File: config.mk
export PLATFORM = asap7
export DESIGN_NAME = fht_control
export DESIGN_NICKNAME = d
export VERILOG_FILES = /design/src/rtl/fht_pkg.sv /design/src/rtl/fht_addr_gen.sv /design/src/rtl/fht_control.sv
export SDC_FILE = /design/constraint.sdc
export NUM_CORES = 1
export LEC_CHECK = 0
export ABC_AREA = 1
export BUFFER_PORTS_ARGS = -buffer_cell BUFx4_ASAP7_75t_R
export CORE_UTILIZATION = 50
export CORNER = TC
export DETAILED_ROUTE_END_ITERATION = 10
export PLACE_DENSITY = 0.84
export SETUP_SLACK_MARGIN = 50.0
export SLEW_MARGIN = 15
export SYNTH_ARGS = -nofsm -noshare
export SYNTH_HDL_FRONTEND = slang
export SYNTH_SLANG_ARGS = --single-unit
File: constraint.sdc
# times in ps, capacitances in fF
create_clock -name iCLK -period 485 [get_ports iCLK]
set_input_delay 72.75 -clock iCLK [delete_from_list [all_inputs] [get_ports iCLK]]
set_output_delay 72.75 -clock iCLK [all_outputs]
set_load 1 [all_outputs]
File: src/rtl/fht_pkg.sv
// Shared constants and types for the FHT sequencer.
// N_POINTS points are held in N_BANK banks of BANK_SIZE words. Each of the
// N_STAGES stages streams BANK_SIZE reads and then drains a butterfly pipeline
// of PIPE_LAT cycles.
package fht_pkg;

    localparam int N_POINTS  = 1024;
    localparam int N_BANK    = 4;
    localparam int BANK_SIZE = 256;
    localparam int A_BIT     = 8;
    localparam int N_STAGES  = 10;
    localparam int PIPE_LAT  = 4;

    // Cycles per stage: reads plus the pipeline drain.
    localparam int STAGE_LEN = BANK_SIZE + PIPE_LAT;
    // Counter widths: cnt_stage holds 0..9, cnt_stage_time holds 0..259.
    localparam int S_BIT     = 4;
    localparam int T_BIT     = 9;

    typedef enum logic {
        ST_IDLE = 1'b0,
        ST_RUN  = 1'b1
    } state_t;

endpackage

File: src/rtl/fht_addr_gen.sv
// Combinational address generator for one FHT stage cycle.
// Ports:
//   stage     - current stage index (0..N_STAGES-1)
//   t         - cycle within the stage (0..STAGE_LEN-1)
//   addr_rd   - bank read address: t rotated left by (stage mod 8); 0 once t >= BANK_SIZE
//   addr_coef - twiddle ROM address: (t mod 2^m) << (8-m), m = min(stage, 8)
module fht_addr_gen
    import fht_pkg::*;
(
    input  logic [S_BIT-1:0] stage,
    input  logic [T_BIT-1:0] t,
    output logic [A_BIT-1:0] addr_rd,
    output logic [A_BIT-1:0] addr_coef
);

    logic [2*A_BIT-1:0] doubled;
    logic [S_BIT-1:0]   m;
    logic [A_BIT:0]     mask_wide;

    always_comb begin
        // Rotating a byte is a shift of the byte concatenated with itself;
        // the upper half is the rotated value.
        doubled   = {t[A_BIT-1:0], t[A_BIT-1:0]} << stage[2:0];
        addr_rd   = t[A_BIT] ? '0 : doubled[2*A_BIT-1:A_BIT];

        // Coefficient span grows one bit per stage and saturates at 8 bits;
        // stage 0 needs only W^0, hence address 0.
        m         = (stage >= S_BIT'(8)) ? S_BIT'(8) : stage;
        mask_wide = ((A_BIT+1)'(1) << m) - (A_BIT+1)'(1);
        addr_coef = (t[A_BIT-1:0] & mask_wide[A_BIT-1:0]) << (S_BIT'(8) - m);
    end

endmodule

File: src/rtl/fht_control.sv
// Sequencer for a 1024-point, 4-bank, radix-2 FHT.
// Ports:
//   iCLK, iRESET           - rising-edge clock, synchronous active-high reset
//   iSTART                 - one-cycle start pulse, honoured only while idle
//   oADDR_RD_0..3          - bank read addresses (all banks share one address)
//   oADDR_WR_0..3          - bank write addresses, read address delayed by PIPE_LAT
//   oADDR_COEF             - twiddle-coefficient ROM address
//   oWE_A, oWE_B           - write enable of memory set A / set B
//   oSOURCE_DATA           - set being read (0 = A, 1 = B); writes go to the other
//   oSOURCE_CONT           - 1 while the transform owns the memories
//   oST_ZERO, oST_LAST     - first / last stage active
//   o2ND_PART_SUBSEC       - read pointer in the upper half of the bank
//   oSECTOR                - read pointer quarter, t[7:6]
//   oRDY                   - 1 when idle or done
// Every output is a flop. The combinational block computes the next counter
// values and derives each output from them, so outputs line up with the
// counters they describe.
module fht_control
    import fht_pkg::*;
(
    input  logic             iCLK,
    input  logic             iRESET,
    input  logic             iSTART,
    output logic [A_BIT-1:0] oADDR_RD_0,
    output logic [A_BIT-1:0] oADDR_RD_1,
    output logic [A_BIT-1:0] oADDR_RD_2,
    output logic [A_BIT-1:0] oADDR_RD_3,
    output logic [A_BIT-1:0] oADDR_WR_0,
    output logic [A_BIT-1:0] oADDR_WR_1,
    output logic [A_BIT-1:0] oADDR_WR_2,
    output logic [A_BIT-1:0] oADDR_WR_3,
    output logic [A_BIT-1:0] oADDR_COEF,
    output logic             oWE_A,
    output logic             oWE_B,
    output logic             oSOURCE_DATA,
    output logic             oSOURCE_CONT,
    output logic             oST_ZERO,
    output logic             oST_LAST,
    output logic             o2ND_PART_SUBSEC,
    output logic [1:0]       oSECTOR,
    output logic             oRDY
);

    state_t           state, state_nx;
    logic [S_BIT-1:0] cnt_stage, cnt_stage_nx;
    logic [T_BIT-1:0] cnt_stage_time, cnt_stage_time_nx;
    logic             clk_2, clk_2_nx;

    // Read addresses of the last PIPE_LAT cycles; the oldest entry becomes
    // the write address.
    logic [A_BIT-1:0] rd_pipe [PIPE_LAT];

    logic [A_BIT-1:0] gen_rd, gen_coef;

    logic [A_BIT-1:0] addr_rd_nx, addr_wr_nx, addr_coef_nx;
    logic             we_a_nx, we_b_nx, source_data_nx, run_nx, writing_nx;
    logic             second_half_nx;
    logic [1:0]       sector_nx;

    logic [A_BIT-1:0] addr_rd_q, addr_wr_q, addr_coef_q;
    logic             we_a_q, we_b_q, source_data_q, source_cont_q;
    logic             st_zero_q, st_last_q, second_half_q, rdy_q;
    logic [1:0]       sector_q;

    fht_addr_gen u_addr_gen (
        .stage     (cnt_stage_nx),
        .t         (cnt_stage_time_nx),
        .addr_rd   (gen_rd),
        .addr_coef (gen_coef)
    );

    always_comb begin
        // NOTE: every signal written here gets a default first, so no path
        // through the branches can leave a value unassigned and infer a latch.
        state_nx          = state;
        cnt_stage_nx      = cnt_stage;
        cnt_stage_time_nx = cnt_stage_time;
        clk_2_nx          = 1'b0;

        unique case (state)
            ST_IDLE: begin
                if (iSTART) begin
                    state_nx          = ST_RUN;
                    cnt_stage_nx      = '0;
                    cnt_stage_time_nx = '0;
                end
            end
            ST_RUN: begin
                clk_2_nx = ~clk_2;
                if (cnt_stage_time == T_BIT'(STAGE_LEN - 1)) begin
                    cnt_stage_time_nx = '0;
                    if (cnt_stage == S_BIT'(N_STAGES - 1)) begin
                        state_nx     = ST_IDLE;
                        cnt_stage_nx = '0;
                        clk_2_nx     = 1'b0;
                    end else begin
                        cnt_stage_nx = cnt_stage + S_BIT'(1);
                    end
                end else begin
                    cnt_stage_time_nx = cnt_stage_time + T_BIT'(1);
                end
            end
            default: state_nx = ST_IDLE;
        endcase

        run_nx     = (state_nx == ST_RUN);
        writing_nx = run_nx
                     && (cnt_stage_time_nx >= T_BIT'(PIPE_LAT))
                     && (cnt_stage_time_nx <= T_BIT'(PIPE_LAT + BANK_SIZE - 1));

        // Even stages read set A, odd stages read set B; stage 9 therefore
        // leaves the result in set A, which is what idle reports.
        source_data_nx = run_nx & cnt_stage_nx[0];
        we_a_nx        = writing_nx &  source_data_nx;
        we_b_nx        = writing_nx & ~source_data_nx;

        addr_rd_nx     = run_nx     ? gen_rd   : '0;
        addr_coef_nx   = run_nx     ? gen_coef : '0;
        addr_wr_nx     = writing_nx ? rd_pipe[PIPE_LAT-1] : '0;

        sector_nx      = (run_nx && !cnt_stage_time_nx[T_BIT-1])
                         ? cnt_stage_time_nx[A_BIT-1:A_BIT-2] : 2'b00;
        second_half_nx = run_nx && !cnt_stage_time_nx[T_BIT-1]
                         && cnt_stage_time_nx[A_BIT-1];
    end

    always_ff @(posedge iCLK) begin
        if (iRESET) begin
            state          <= ST_IDLE;
            cnt_stage      <= '0;
            cnt_stage_time <= '0;
            clk_2          <= 1'b0;
            // NOTE: the delay line is only PIPE_LAT flops, so it is cleared
            // with the rest of the state instead of being left unknown.
            for (int i = 0; i < PIPE_LAT; i++) rd_pipe[i] <= '0;
            addr_rd_q      <= '0;
            addr_wr_q      <= '0;
            addr_coef_q    <= '0;
            we_a_q         <= 1'b0;
            we_b_q         <= 1'b0;
            source_data_q  <= 1'b0;
            source_cont_q  <= 1'b0;
            st_zero_q      <= 1'b0;
            st_last_q      <= 1'b0;
            second_half_q  <= 1'b0;
            sector_q       <= 2'b00;
            rdy_q          <= 1'b1;
        end else begin
            // NOTE: non-blocking assignments make every flop here sample the
            // pre-edge values, which is what lets the delay line shift.
            state          <= state_nx;
            cnt_stage      <= cnt_stage_nx;
            cnt_stage_time <= cnt_stage_time_nx;
            clk_2          <= clk_2_nx;
            rd_pipe[0]     <= addr_rd_nx;
            for (int i = 1; i < PIPE_LAT; i++) rd_pipe[i] <= rd_pipe[i-1];
            addr_rd_q      <= addr_rd_nx;
            addr_wr_q      <= addr_wr_nx;
            addr_coef_q    <= addr_coef_nx;
            we_a_q         <= we_a_nx;
            we_b_q         <= we_b_nx;
            source_data_q  <= source_data_nx;
            source_cont_q  <= run_nx;
            st_zero_q      <= run_nx && (cnt_stage_nx == '0);
            st_last_q      <= run_nx && (cnt_stage_nx == S_BIT'(N_STAGES - 1));
            second_half_q  <= second_half_nx;
            sector_q       <= sector_nx;
            rdy_q          <= ~run_nx;
        end
    end

    assign oADDR_RD_0       = addr_rd_q;
    assign oADDR_RD_1       = addr_rd_q;
    assign oADDR_RD_2       = addr_rd_q;
    assign oADDR_RD_3       = addr_rd_q;
    assign oADDR_WR_0       = addr_wr_q;
    assign oADDR_WR_1       = addr_wr_q;
    assign oADDR_WR_2       = addr_wr_q;
    assign oADDR_WR_3       = addr_wr_q;
    assign oADDR_COEF       = addr_coef_q;
    assign oWE_A            = we_a_q;
    assign oWE_B            = we_b_q;
    assign oSOURCE_DATA     = source_data_q;
    assign oSOURCE_CONT     = source_cont_q;
    assign oST_ZERO         = st_zero_q;
    assign oST_LAST         = st_last_q;
    assign o2ND_PART_SUBSEC = second_half_q;
    assign oSECTOR          = sector_q;
    assign oRDY             = rdy_q;

endmodule

# Word level (Yosys, flattened, before mapping)
# Memory sizes are Yosys's and may differ from the RTL's. A register that Yosys moved wholly into a read port is not among the register bits.
# Cells that the tools add are included.
[classes] bitwise=13 n_lt_le_gt_ge=3 shifts=3 muxes=21 add_sub_neg=4 eq_ne=3 reduce_logical=11
[ops] cell="two-way mux 8 bit" n=6
[ops] cell="two-way mux 9 bit" n=2
[ops] cell="case mux 9 bit (2 select lines)" n=1
[ops] cell="two-way mux 4 bit" n=4
[ops] cell="<< shifter 16 x 3 -> 16 bit" n=1
[ops] cell="adder 9 x 1 -> 9 bit, second input constant" n=1
[ops] cell="equality test 9 bit, second input constant" n=1
[ops] cell="greater-or-equal comparator 9 x 3 -> 1 bit, second input constant" n=1
[ops] cell="less-or-equal comparator 9 bit, second input constant" n=1
[ops] cell="bitwise AND 8 bit" n=1
[ops] cell="equality test 4 bit, second input constant" n=2
[ops] cell="case mux 4 bit (2 select lines)" n=1
[ops] cell="<< shifter 1 x 4 -> 8 bit, first input constant" n=1
[ops] cell="<< shifter 8 x 4 -> 8 bit" n=1
[ops] cell="subtractor 8 x 2 -> 8 bit, second input constant" n=1
[ops] cell="logical AND 1 bit" n=6
[ops] cell="two-way mux 1 bit" n=6
[ops] cell="OR reduction 2 bit" n=3
[ops] cell="NOT 1 bit" n=5
[ops] cell="adder 4 x 1 -> 4 bit, second input constant" n=1
[ops] cell="greater-or-equal comparator 4 bit, second input constant" n=1
[ops] cell="logical NOT 4 bit" n=1
[ops] cell="bitwise OR 1 bit" n=4
[ops] cell="subtractor 4 bit, first input constant" n=1
[ops] cell="3 further kinds" n=5
[totals] memories=1 ff_bits=39 wordCells=72 inputBits=3 mem_bits_rw=32
[memory_table] name="rd_pipe" depth=4 width=8 read_ports=4 rd_clocked_by_memory_dff=1 wr=4 line_no="fht_control.sv:51" source="logic [A_BIT-1:0] rd_pipe [PIPE_LAT];"

# Longest topological paths before layout
# Gate-level depths: netlist (run 1).
[depth] word_depth=10 ltp_mapped=15 depth_no_buf=15

# Cells and area by module
# Synthesis (run 1) repeated with hierarchy kept, for this count alone.
[unflattened] cells_unflattened=489 hier_area_um2=58.524
[modules_own_cells] mod="fht_control" area_per_inst_um2=44.440 instances=1 cells_per_inst=355
[modules_own_cells] mod="fht_addr_gen" area_per_inst_um2=14.084 instances=1 cells_per_inst=134

# Worst setup path before layout (run 1)
# OpenSTA, ideal clock, no wires.
[synth_timing] kind="flip-flop to flip-flop" startpoint="reg cnt_stage_time[5]" endpoint="reg addr_coef_q[5], in the netlist oADDR_COEF[5]" path_stages_with_launch=14 period_less_slack_ps=375.9 path_buffers=0 slack_ps=109.1 required_ps=464.2 arrival_time_ps=355.1 cell_sequence="DFFHQNx1 NAND2x1 NOR2x1 NAND2x1 NOR2x2 NOR2x1 OAI21x1 INVx2 NOR2x2 INVx5 NAND2x1 NAND2x1 AOI211x1 NOR2x1"
[synth_via] elab_chain_cells=9
[synth_rtl] element="start: declaration" line_no="fht_control.sv:46" source="logic [T_BIT-1:0] cnt_stage_time, cnt_stage_time_nx;"
[synth_rtl] element="start signal: assignment" line_no="fht_control.sv:153" source="cnt_stage_time <= cnt_stage_time_nx;"
[synth_rtl] element="equality test 9 bit" line_no="fht_control.sv:90" source="if (cnt_stage_time == T_BIT'(STAGE_LEN - 1)) begin"
[synth_rtl] element="two-way mux 4 bit" line_no="fht_control.sv:90"
[synth_rtl] element="case mux 4 bit (2 select lines)" line_no="fht_control.sv:80" source="unique case (state)"
[synth_rtl] element="greater-or-equal comparator 4 bit" line_no="fht_addr_gen.sv:28" source="m = (stage >= S_BIT'(8)) ? S_BIT'(8) : stage;"
[synth_rtl] element="two-way mux 4 bit" line_no="fht_addr_gen.sv:28"
[synth_rtl] element="<< shifter 1 x 4 -> 8 bit" line_no="fht_addr_gen.sv:29" source="mask_wide = ((A_BIT+1)'(1) << m) - (A_BIT+1)'(1);"
[synth_rtl] element="subtractor 8 x 2 -> 8 bit" line_no="fht_addr_gen.sv:29"
[synth_rtl] element="bitwise AND 8 bit" line_no="fht_addr_gen.sv:30" source="addr_coef = (t[A_BIT-1:0] & mask_wide[A_BIT-1:0]) << (S_BIT'(8) - m);"
[synth_rtl] element="<< shifter 8 x 4 -> 8 bit" line_no="fht_addr_gen.sv:30"
[synth_rtl] element="end signal: assignment" line_no="fht_control.sv:159" source="addr_coef_q <= addr_coef_nx;"
[synth_rtl] element="end: declaration" line_no="fht_control.sv:60" source="logic [A_BIT-1:0] addr_rd_q, addr_wr_q, addr_coef_q;"
# Parallel ways exist; a longest one is shown, timed or not.
# A chain may end at the register's enable or synchronous reset.

==> impl_metrics.json, run 1 <==
{
  "clk_latency_ps": 68,
  "irDropWorstVdd_v": 0.00254,
  "rows": 38,
  "diodes": 0,
  "yosysMostFrequentCell": "NOR2x1",
  "synth_area_leaders": "DFFHQNx1 39%, NOR2x1 13%, BUFx2 7.9%",
  "drtIter0Drc": 71,
  "p_comb_frac": 0.059,
  "status": "completed",
  "post_drt_wl_per_cell_microns": 1.61,
  "worstPathArrival_ps": 468,
  "io_pins": 85,
  "place_area_sq_um": 60.5,
  "grt.overflow.total": 0,
  "power.switching_mw": 0.0896,
  "grt.total_usage": 0.0745,
  "wl_m3_microns": 459,
  "clock-sinks": 71,
  "final_area_sq_um": 63.5,
  "whs_ps": 41.9,
  "wl_m4_microns": 95,
  "routed_wl_microns": 921,
  "root_buffer": "BUFx2",
  "synthArstFlopShare": 0,
  "min_period_over_period": 0.859,
  "yosys-top-cells-count": "77 x NOR2x1, 71 x DFFHQNx1, 60 x INVx1",
  "critPathLaunchType": "flip-flop",
  "cp.required_ps": 537,
  "finClkSkew_ps": 7.23,
  "layout.nets": 493,
  "fin_crit_ps": 416,
  "synth_top_area_frac": 0.385,
  "yosysSeqAreaShare": 0.385,
  "fin_setup_tns_ps": 0,
  "grt_pass1_wl_mm": 1.49,
  "syn_nets": 451,
  "io_buffers": 84,
  "yosys_register_bits": 71,
  "finalPower_mw": 0.338,
  "synth_top_cell_by_area": "DFFHQNx1",
  "synthCells": 448,
  "hold_path.class": "flip-flop to flip-flop",
  "vias": 3411,
  "end_kind": "flip-flop",
  "power_density_mw_per_mm2": 5310,
  "leakage_nw": 67.1,
  "via_per_inst": 5.97,
  "pre_cts_ws_ps": 73.9,
  "routabilityCongestion": 0.545,
  "clk_pin_slew_worst_paths_ps": 43,
  "areaGrowthSynthToFinish_pct": 18.1,
  "p_int_mw": 0.248,
  "fp.dieW_microns": 12.4,
  "max_slew_margin": 0.691,
  "dr.pass1.iters": 3,
  "die_h_microns": 12.4,
  "worst_slack_ps": 68.6,
  "cts_resized": 0,
  "power_frac_clock": 0.424,
  "first_global_vias": 3267,
  "drive_gt1_frac": 0.321,
  "cts_tree": "done",
  "synth.distinct_cells": 28,
  "fp.coreArea_sq_um": 106,
  "wl_m2_microns": 325,
  "cts_inserted_buffers": 9,
  "initial_core_util": 0.508,
  "finalSetupViolations": 0,
  "p_seq_frac": 0.517,
  "hold_viol_final": 0,
  "max_cap_violations": 0,
  "switching_share": 0.265,
  "rsz0062_at_grt": "false",
  "postRouteAntennaNets": 0,
  "max_freq_mhz": 2400,
  "hpwl_microns": 724,
  "crit_fanout": 16,
  "ys_warn_count": 1,
  "worstMarginPinSlew_ps": 98.8,
  "grt_max_degree": 30,
  "syn_area_sq_um": 53.8,
  "h-tree-depth": 3,
  "dieArea_sq_um": 153,
  "drc": 0,
  "avgSynthCellArea_sq_um": 0.120,
  "synth_flop_cell": "DFFHQNx1",
  "ctsLongestPathBuffers": 2,
  "worstSetupPathType": "flip-flop to flip-flop",
  "drv_slew": 0
}
metal layers:
metal  GRT usage  up-vias  part of all wire
M1             -     1417                 -
M2         0.156     1741              0.35
M3         0.156      199              0.50
M4        0.0261       54              0.10
M5        0.0250        0             0.043
M6             0        0                 0
M7             0        -                 0
flip-flops by register name, indices dropped and copies added (netlist names):
| register | flops |
|---|---|
| oSOURCE_DATA | 1 |
| o2ND_PART_SUBSEC | 1 |
| oWE_B | 1 |
| oADDR_WR_0 | 8 |
| oST_LAST | 1 |
| cnt_stage | 4 |
| oSOURCE_CONT | 1 |
| oST_ZERO | 1 |
| oWE_A | 1 |
| oRDY | 1 |
| oSECTOR | 2 |
| oADDR_COEF | 8 |
| rd_pipe | 32 |
| cnt_stage_time | 9 |
final cells by class:
type	count	area, sq um
Clock inverter	5	1.22
Clock buffer	11	1.53
Timing Repair Buffer	91	9.19
Fill cell	520	42.3
Multi-Input combinational cell	248	25.4
Inverter	69	3.27
Sequential cell	71	20.7
Tap cell	76	2.22
cell usage in the layout, fill, tap and decap left out, drive strengths merged:
master and count:
AND2 24, AND3 8, AND4 4, AO21 14, AO32 1, AOI21 27
AOI211 2, AOI22 3, BUF 102, CKINVDC 3, DFFHQN 71, INV 71
NAND2 33, NAND3 4, NOR2 84, NOR3 6, OA21 4, OAI21 26
OAI22 2, OR2 2, OR3 1, XOR2 3
metrics by stage:
step / util / instances
after floorplan: - / 448
after global placement: 0.572 / 552
after detailed placement: 0.572 / 552
after CTS: 0.598 / 568
after global routing: 0.600 / 571
final: 0.600 / 571
timing repair:
| item | 4_1_cts | 5_1_grt |
|---|---|---|
| setup buffers | 0 | 3 |
| endpoints found under the setup margin | 0 | 4 |
| hold buffers | 0 | 0 |
critical path, stage by stage, from the launching register on:
cell and delay [ps]:
DFFHQNx1 87, INVx4 35, NOR2x1 33, NAND2x1 17
OAI21x1 11, NOR2x1 15, AOI21x1 37, NOR2x1 43
NAND2x2 28, AND2x2 29, INVx2 14, OR2x2 34
NOR3x1 14
path summary, 6_finish.rpt:
kind	startpoint	endpoint	slack [ps]	depth (start not counted)
worst max-delay path	oSOURCE_CONT$_SDFF_PP0_	oADDR_COEF[0]$_SDFF_PP0_	69	12
worst min-delay path	rd_pipe[1][5]$_SDFF_PP0_	rd_pipe[2][5]$_SDFF_PP0_	42	1
worst max register to register	oSOURCE_CONT$_SDFF_PP0_	oADDR_COEF[0]$_SDFF_PP0_	69	12
worst min register to register	rd_pipe[1][5]$_SDFF_PP0_	rd_pipe[2][5]$_SDFF_PP0_	42	1
logic make-up (layout without fill, tap and decap cells):
logic type	Yosys count	after routing	share of synthesized area
and+or+nand+nor	166	166	0.296
DFF	71	71	0.385
xor gates and xnor gates	3	3	0.00895
buffers and inverters	129	176	0.143
AOI/OAI and AO/OA	79	79	0.168
power groups by stage:
stage          clock network (mW)  registers (mW)  logic, mW
2_1_floorplan                   0           0.182     0.0168
3_3_place_gp                    0           0.183     0.0196
3_5_place_dp                    0           0.183     0.0198
4_1_cts                     0.145           0.175     0.0199
5_1_grt                     0.149           0.175     0.0208
6_report                    0.143           0.175     0.0198
Note: power is estimated with default switching activity, not from simulation.
==> inputs of run 2 (changes only) <==
--- a/config.mk
+++ b/config.mk
@@ -6,7 +6,7 @@
 export NUM_CORES = 1
 export LEC_CHECK = 0
 export ABC_AREA = 1
-export BUFFER_PORTS_ARGS = -buffer_cell BUFx4_ASAP7_75t_R
+export BUFFER_PORTS_ARGS = -buffer_cell BUFx2_ASAP7_75t_R
 export CORE_UTILIZATION = 50
 export CORNER = TC
 export DETAILED_ROUTE_END_ITERATION = 10
==> run 2 against run 1 <==
  * First-iteration DRC count grew 9.9%
  * Combinational power shrank 7%
  * Utilization shrank 2.5 points
  * Critical endpoint is now oADDR_COEF[7]$_SDFF_PP0_
  * Clock power is essentially flat
  * Routed wire length shrank 5.6%
  * Register-to-register slack gained 3 ps
  * Worst setup slack gained 2.6 ps
  * Critical path depth grew 1
  * Clock skew shrank 0.34 ps
==> impl_metrics.json, run 2 (synthesis gave the netlist of run 1 again) <==
{
  "via_per_inst": 5.98,
  "final_cell_mix": "93 x BUFx2, 77 x NOR2x1, 70 x DFFHQNx1",
  "clk_pin_slew_worst_paths_ps": 43,
  "clock-sinks": 71,
  "root_buffer": "BUFx2",
  "crit_fanout": 15,
  "hpwl_microns": 701,
  "power_frac_clock": 0.421,
  "p_int_mw": 0.247,
  "fp.dieW_microns": 12.4,
  "max_cap_violations": 0,
  "worstPathArrival_ps": 467,
  "dieArea_sq_um": 153,
  "first_global_vias": 3248,
  "drtIter0Drc": 78,
  "hold_viol_final": 0,
  "diodes": 0,
  "power_density_mw_per_mm2": 5480,
  "drc": 0,
  "switching_share": 0.260,
  "rows": 38,
  "cts_inserted_buffers": 9,
  "fin_crit_ps": 414,
  "hold_path.class": "flip-flop to flip-flop",
  "fill_cells": 501,
  "postRouteAntennaNets": 0,
  "io_pins": 85,
  "worst_slack_ps": 71.2,
  "initial_core_util": 0.508,
  "largest_register_ffs": 32,
  "regMostFlops": "rd_pipe",
  "pre_cts_ws_ps": 75.4,
  "min_period_over_period": 0.853,
  "cts_tree": "done",
  "ctsLongestPathBuffers": 2,
  "grt.overflow.total": 0,
  "worstMarginPinSlew_ps": 114,
  "layout_commonest_cell": "BUFx2",
  "die_h_microns": 12.4,
  "drv_slew": 0,
  "cts_setup_buffers": 0,
  "end_kind": "flip-flop",
  "cp.required_ps": 538,
  "routabilityCongestion": 0.539,
  "leakage_nw": 58.7,
  "max_freq_mhz": 2420,
  "grt.total_usage": 0.0723,
  "clk_latency_ps": 67,
  "finalSetupViolations": 0,
  "vias": 3405,
  "routed_wl_microns": 869,
  "areaGrowthSynthToFinish_pct": 13.3,
  "grt_pass1_wl_mm": 1.44,
  "power.switching_mw": 0.0868,
  "max_slew_margin": 0.642,
  "fin_setup_tns_ps": 0,
  "whs_ps": 41.5,
  "io_buffers": 84,
  "finClkSkew_ps": 6.88,
  "status": "completed",
  "dr.pass1.iters": 3,
  "p_comb_frac": 0.055,
  "p_seq_frac": 0.524,
  "post_drt_wl_per_cell_microns": 1.53,
  "rsz0062_at_grt": "false",
  "worstSetupPathType": "flip-flop to flip-flop",
  "fp.coreArea_sq_um": 106,
  "critPathLaunchType": "flip-flop",
  "h-tree-depth": 3,
  "grt_max_degree": 29,
  "top_regs": "rd_pipe (32), cnt_stage_time (9)",
  "irDropWorstVdd_v": 0.00308,
  "layout.nets": 491,
  "drive_gt1_frac": 0.320
}
[run 2: final timing paths]
check	from	to	slack, ps	depth (start not counted)
setup / recovery	cnt_stage_time[5]$_SDFF_PP0_	oADDR_COEF[7]$_SDFF_PP0_	71	13
hold / removal	rd_pipe[3][2]$_SDFF_PP0_	oADDR_WR_0[2]$_SDFF_PP0_	42	1
setup reg to reg	cnt_stage_time[5]$_SDFF_PP0_	oADDR_COEF[7]$_SDFF_PP0_	71	13
hold reg to reg	rd_pipe[3][2]$_SDFF_PP0_	oADDR_WR_0[2]$_SDFF_PP0_	42	1
[run 2: layer usage]
metal,global-route usage,up-vias,wire [microns]
M4,0.0305,53,94
M1,-,1413,-
M5,0.0242,0,45
M3,0.150,199,430
M2,0.148,1740,299
M7,0,-,0
M6,0,0,0
[run 2: metrics by stage]
stage	std cells	power (mW)	instance area, sq um	utilization
2_1_floorplan	448	0.199	53.8	-
4_1_cts	569	0.335	60.9	0.575
3_5_place_dp	553	0.201	58.1	0.549
3_3_place_gp	553	0.201	58.1	0.549
5_1_grt	569	0.341	60.9	0.575
6_report	569	0.334	60.9	0.575
[run 2: timing repair]
| item | 4_1_cts | 5_1_grt |
|---|---|---|
| endpoints found under the setup margin | 0 | 1 |
| hold buffers | 0 | 0 |
| hold endpoints to repair | 0 | 0 |
| gates resized for setup | 0 | 1 |
[run 2: power by group through the flow]
stage / logic, mW / clock network [mW] / registers (mW)
2_1_floorplan: 0.0168 / 0 / 0.182
3_3_place_gp: 0.0183 / 0 / 0.183
3_5_place_dp: 0.0184 / 0 / 0.183
4_1_cts: 0.0185 / 0.142 / 0.175
5_1_grt: 0.0194 / 0.147 / 0.175
6_report: 0.0184 / 0.140 / 0.175
[run 2: area by class of cell]
| cell class | count | area [sq um] | area share |
|---|---|---|---|
| sequential | 71 | 20.7 | 0.340 |
| clock buffer | 11 | 1.53 | 0.0251 |
| inverter | 69 | 3.27 | 0.0536 |
| tap | 76 | 2.22 | 0.0364 |
| timing repair buffer | 89 | 6.56 | 0.108 |
| clock inverter | 5 | 1.21 | 0.0199 |
| multi-input combinational | 248 | 25.4 | 0.417 |
[run 2: critical path, stage by stage (launching register included)]
cell	delay (ps)
DFFHQNx1	72
NAND2x1	27
NOR2x1	18
NAND2x1	27
NOR2x2	22
NOR2x1	16
OAI21x1	16
NAND2x2	43
INVx1	39
OAI21x1	39
INVx3	27
AOI21x1	25
OAI21x1	14
AOI21x1	14
==> inputs of run 3 (changes only) <==
--- a/config.mk
+++ b/config.mk
@@ -5,12 +5,13 @@
 export SDC_FILE = /design/constraint.sdc
 export NUM_CORES = 1
 export LEC_CHECK = 0
-export ABC_AREA = 1
 export BUFFER_PORTS_ARGS = -buffer_cell BUFx2_ASAP7_75t_R
-export CORE_UTILIZATION = 50
+export CELL_PAD_IN_SITES_DETAIL_PLACEMENT = 1
+export CELL_PAD_IN_SITES_GLOBAL_PLACEMENT = 2
+export CORE_UTILIZATION = 35
 export CORNER = TC
 export DETAILED_ROUTE_END_ITERATION = 10
-export PLACE_DENSITY = 0.84
+export PLACE_DENSITY = 0.91
 export SETUP_SLACK_MARGIN = 50.0
 export SLEW_MARGIN = 15
 export SYNTH_ARGS = -nofsm -noshare
==> run 3 against run 2 <==
  * Count of clock-buffer cells in the layout is 2 higher
  * Combinational power is 20% higher
  * Routed wire length is 22% higher
  * Critical path type unchanged
  * Largest cell class unchanged
==> impl_metrics.json, run 3 <==
{
  "finalSetupViolations": 0,
  "cts_inserted_buffers": 9,
  "ys_warn_count": 1,
  "fin_crit_ps": 424,
  "fp.dieW_microns": 14.2,
  "routed_wl_mm": 1.06,
  "grt.overflow.total": 0,
  "max_slew_margin": 0.614,
  "status": "completed",
  "grt.total_usage": 0.0660,
  "rsz0062_at_grt": "false",
  "synthCells": 418,
  "first_global_vias": 3366,
  "drv_slew": 0,
  "clk_pin_slew_worst_paths_ps": 25,
  "post_drt_wl_per_cell_microns": 1.97,
  "initial_core_util": 0.361,
  "postRouteAntennaNets": 0,
  "vias": 3433,
  "hold_path.class": "flip-flop to flip-flop",
  "pre_cts_ws_ps": 66.1,
  "dr.pass1.iters": 4,
  "synth_flop_cell": "DFFHQNx1",
  "worstSetupPathType": "flip-flop to flip-flop",
  "synth_top_area_frac": 0.399,
  "critPathLaunchType": "flip-flop",
  "clock-sinks": 71,
  "areaGrowthSynthToFinish_pct": 11.7,
  "cp.required_ps": 543,
  "yosys_register_bits": 71,
  "syn_nets": 421,
  "postCtsHoldBufs": 0,
  "cts_resized": 0,
  "layout.nets": 450,
  "regMostFlops": "rd_pipe",
  "avgSynthCellArea_sq_um": 0.124,
  "layout_commonest_cell": "BUFx2",
  "worst_slack_ps": 60.6,
  "hpwl_microns": 815,
  "finalPower_mw": 0.354,
  "slowest_delay_ps": 80,
  "largest_register_ffs": 32,
  "cpLargestDelayFamily": "simple AND/OR/NAND/NOR gates",
  "io_buffers": 84,
  "path_common_cell": "XOR2x2",
  "via_per_inst": 6.36,
  "synth_area_leaders": "DFFHQNx1 40%, BUFx2 9.1%, NOR2x1 5.4%",
  "path_cells": "OR5x1, OR3x1, XOR2x2, OA21x2, OR4x1, XOR2x2, OR2x2, NOR2x2",
  "io_pins": 85,
  "final_cell_mix": "85 x BUFx2, 71 x DFFHQNx1, 49 x INVx1",
  "cp_num_buf_inv": 0,
  "cts_setup_buffers": 0,
  "yosysMostFrequentCell": "DFFHQNx1",
  "fp.coreArea_sq_um": 144,
  "min_period_over_period": 0.875,
  "fin_setup_tns_ps": 0,
  "irDropWorstVdd_v": 0.00201,
  "top_regs": "rd_pipe (32), cnt_stage_time (9)",
  "cts_tree": "done",
  "synth.distinct_cells": 34,
  "syn_area_sq_um": 51.8,
  "die_h_microns": 14.2,
  "root_buffer": "BUFx4",
  "leakage_nw": 58.2,
  "crit_fanout": 9,
  "synth_top_cell_by_area": "DFFHQNx1",
  "grt_max_degree": 26,
  "finClkSkew_ps": 4.69,
  "final_area_sq_um": 57.9,
  "hold_viol_final": 0,
  "synthArstFlopShare": 0,
  "rows": 44,
  "grt_pass1_wl_mm": 1.65,
  "worstMarginPinSlew_ps": 124,
  "h-tree-depth": 3,
  "yosysSeqAreaShare": 0.399,
  "routabilityCongestion": 0.540,
  "dieArea_sq_um": 201,
  "clk_latency_ps": 65,
  "diodes": 0,
  "end_kind": "flip-flop",
  "crit_path_top_delay_cell": "DFFHQNx1",
  "drive_gt1_frac": 0.420,
  "drc": 0,
  "max_cap_violations": 0,
  "worstPathArrival_ps": 482,
  "ctsLongestPathBuffers": 2,
  "place_area_sq_um": 55.5,
  "yosys-top-cells-count": "71 x DFFHQNx1, 65 x BUFx2, 49 x INVx1",
  "max_freq_mhz": 2360,
  "power_density_mw_per_mm2": 6110,
  "drtIter0Drc": 102
}
-- run 3: changes by cell type after synthesis, sizes merged, moves of 14 or more --
cell / before / now
AOI21: 27 / 7
NAND2: 33 / 19
OAI21: 26 / 6
INV: 69 / 49
OA211: 0 / 16
NOR2: 84 / 41
OA21: 4 / 21
-- run 3: kinds of logic after synthesis --
group | after synthesis | share of synthesized area
XOR/XNOR | 6 | 0.0186
AO/OA/AOI/OAI | 92 | 0.198
buffers and inverters | 119 | 0.145
flip-flops | 71 | 0.399
AND/OR/NAND/NOR | 130 | 0.239
-- run 3: area by class of cell --
class,instances,area [sq um]
tap,88,2.57
clock buffer,13,2.07
fill,892,85.8
multi-input combinational,228,23.6
timing repair buffer,88,6.47
clock inverter,3,0.321
inverter,49,2.14
sequential,71,20.7
-- run 3: power breakdown --
group | switching [mW] | total, mW | internal (mW)
clock | 0.0669 | 0.156 | 0.0888
sequential | 0.00147 | 0.176 | 0.175
combinational | 0.0135 | 0.0220 | 0.00844
total | 0.0818 | 0.354 | 0.272
-- run 3: metrics by stage --
step	cells	utilization	hold slack, ps
2_1_floorplan	418	-	48.8
3_3_place_gp	524	0.386	48.9
3_5_place_dp	524	0.386	49.3
4_1_cts	540	0.403	45.3
5_1_grt	540	0.403	45.4
6_report	540	0.403	45.6
-- run 3: final timing paths --
path	start	endpoint	slack, ps	cells past startpoint
hold / removal	rd_pipe[2][4]$_SDFF_PP0_	rd_pipe[3][4]$_SDFF_PP0_	46	1
setup / recovery	cnt_stage_time[2]$_SDFF_PP0_	oADDR_WR_0[4]$_SDFF_PP0_	61	8
hold reg to reg	rd_pipe[2][4]$_SDFF_PP0_	rd_pipe[3][4]$_SDFF_PP0_	46	1
setup reg to reg	cnt_stage_time[2]$_SDFF_PP0_	oADDR_WR_0[4]$_SDFF_PP0_	61	8
-- run 3: layer usage --
layer  vias to the layer above  share of wire  global-route usage  routed length [microns]
M4                          50           0.11              0.0264                      115
M5                           0          0.037              0.0231                       39
M7                           -              0                   0                        0
M6                           0              0                   0                        0
M1                        1402              -                   -                        -
M3                         202           0.47               0.134                      500
M2                        1779           0.38               0.137                      406
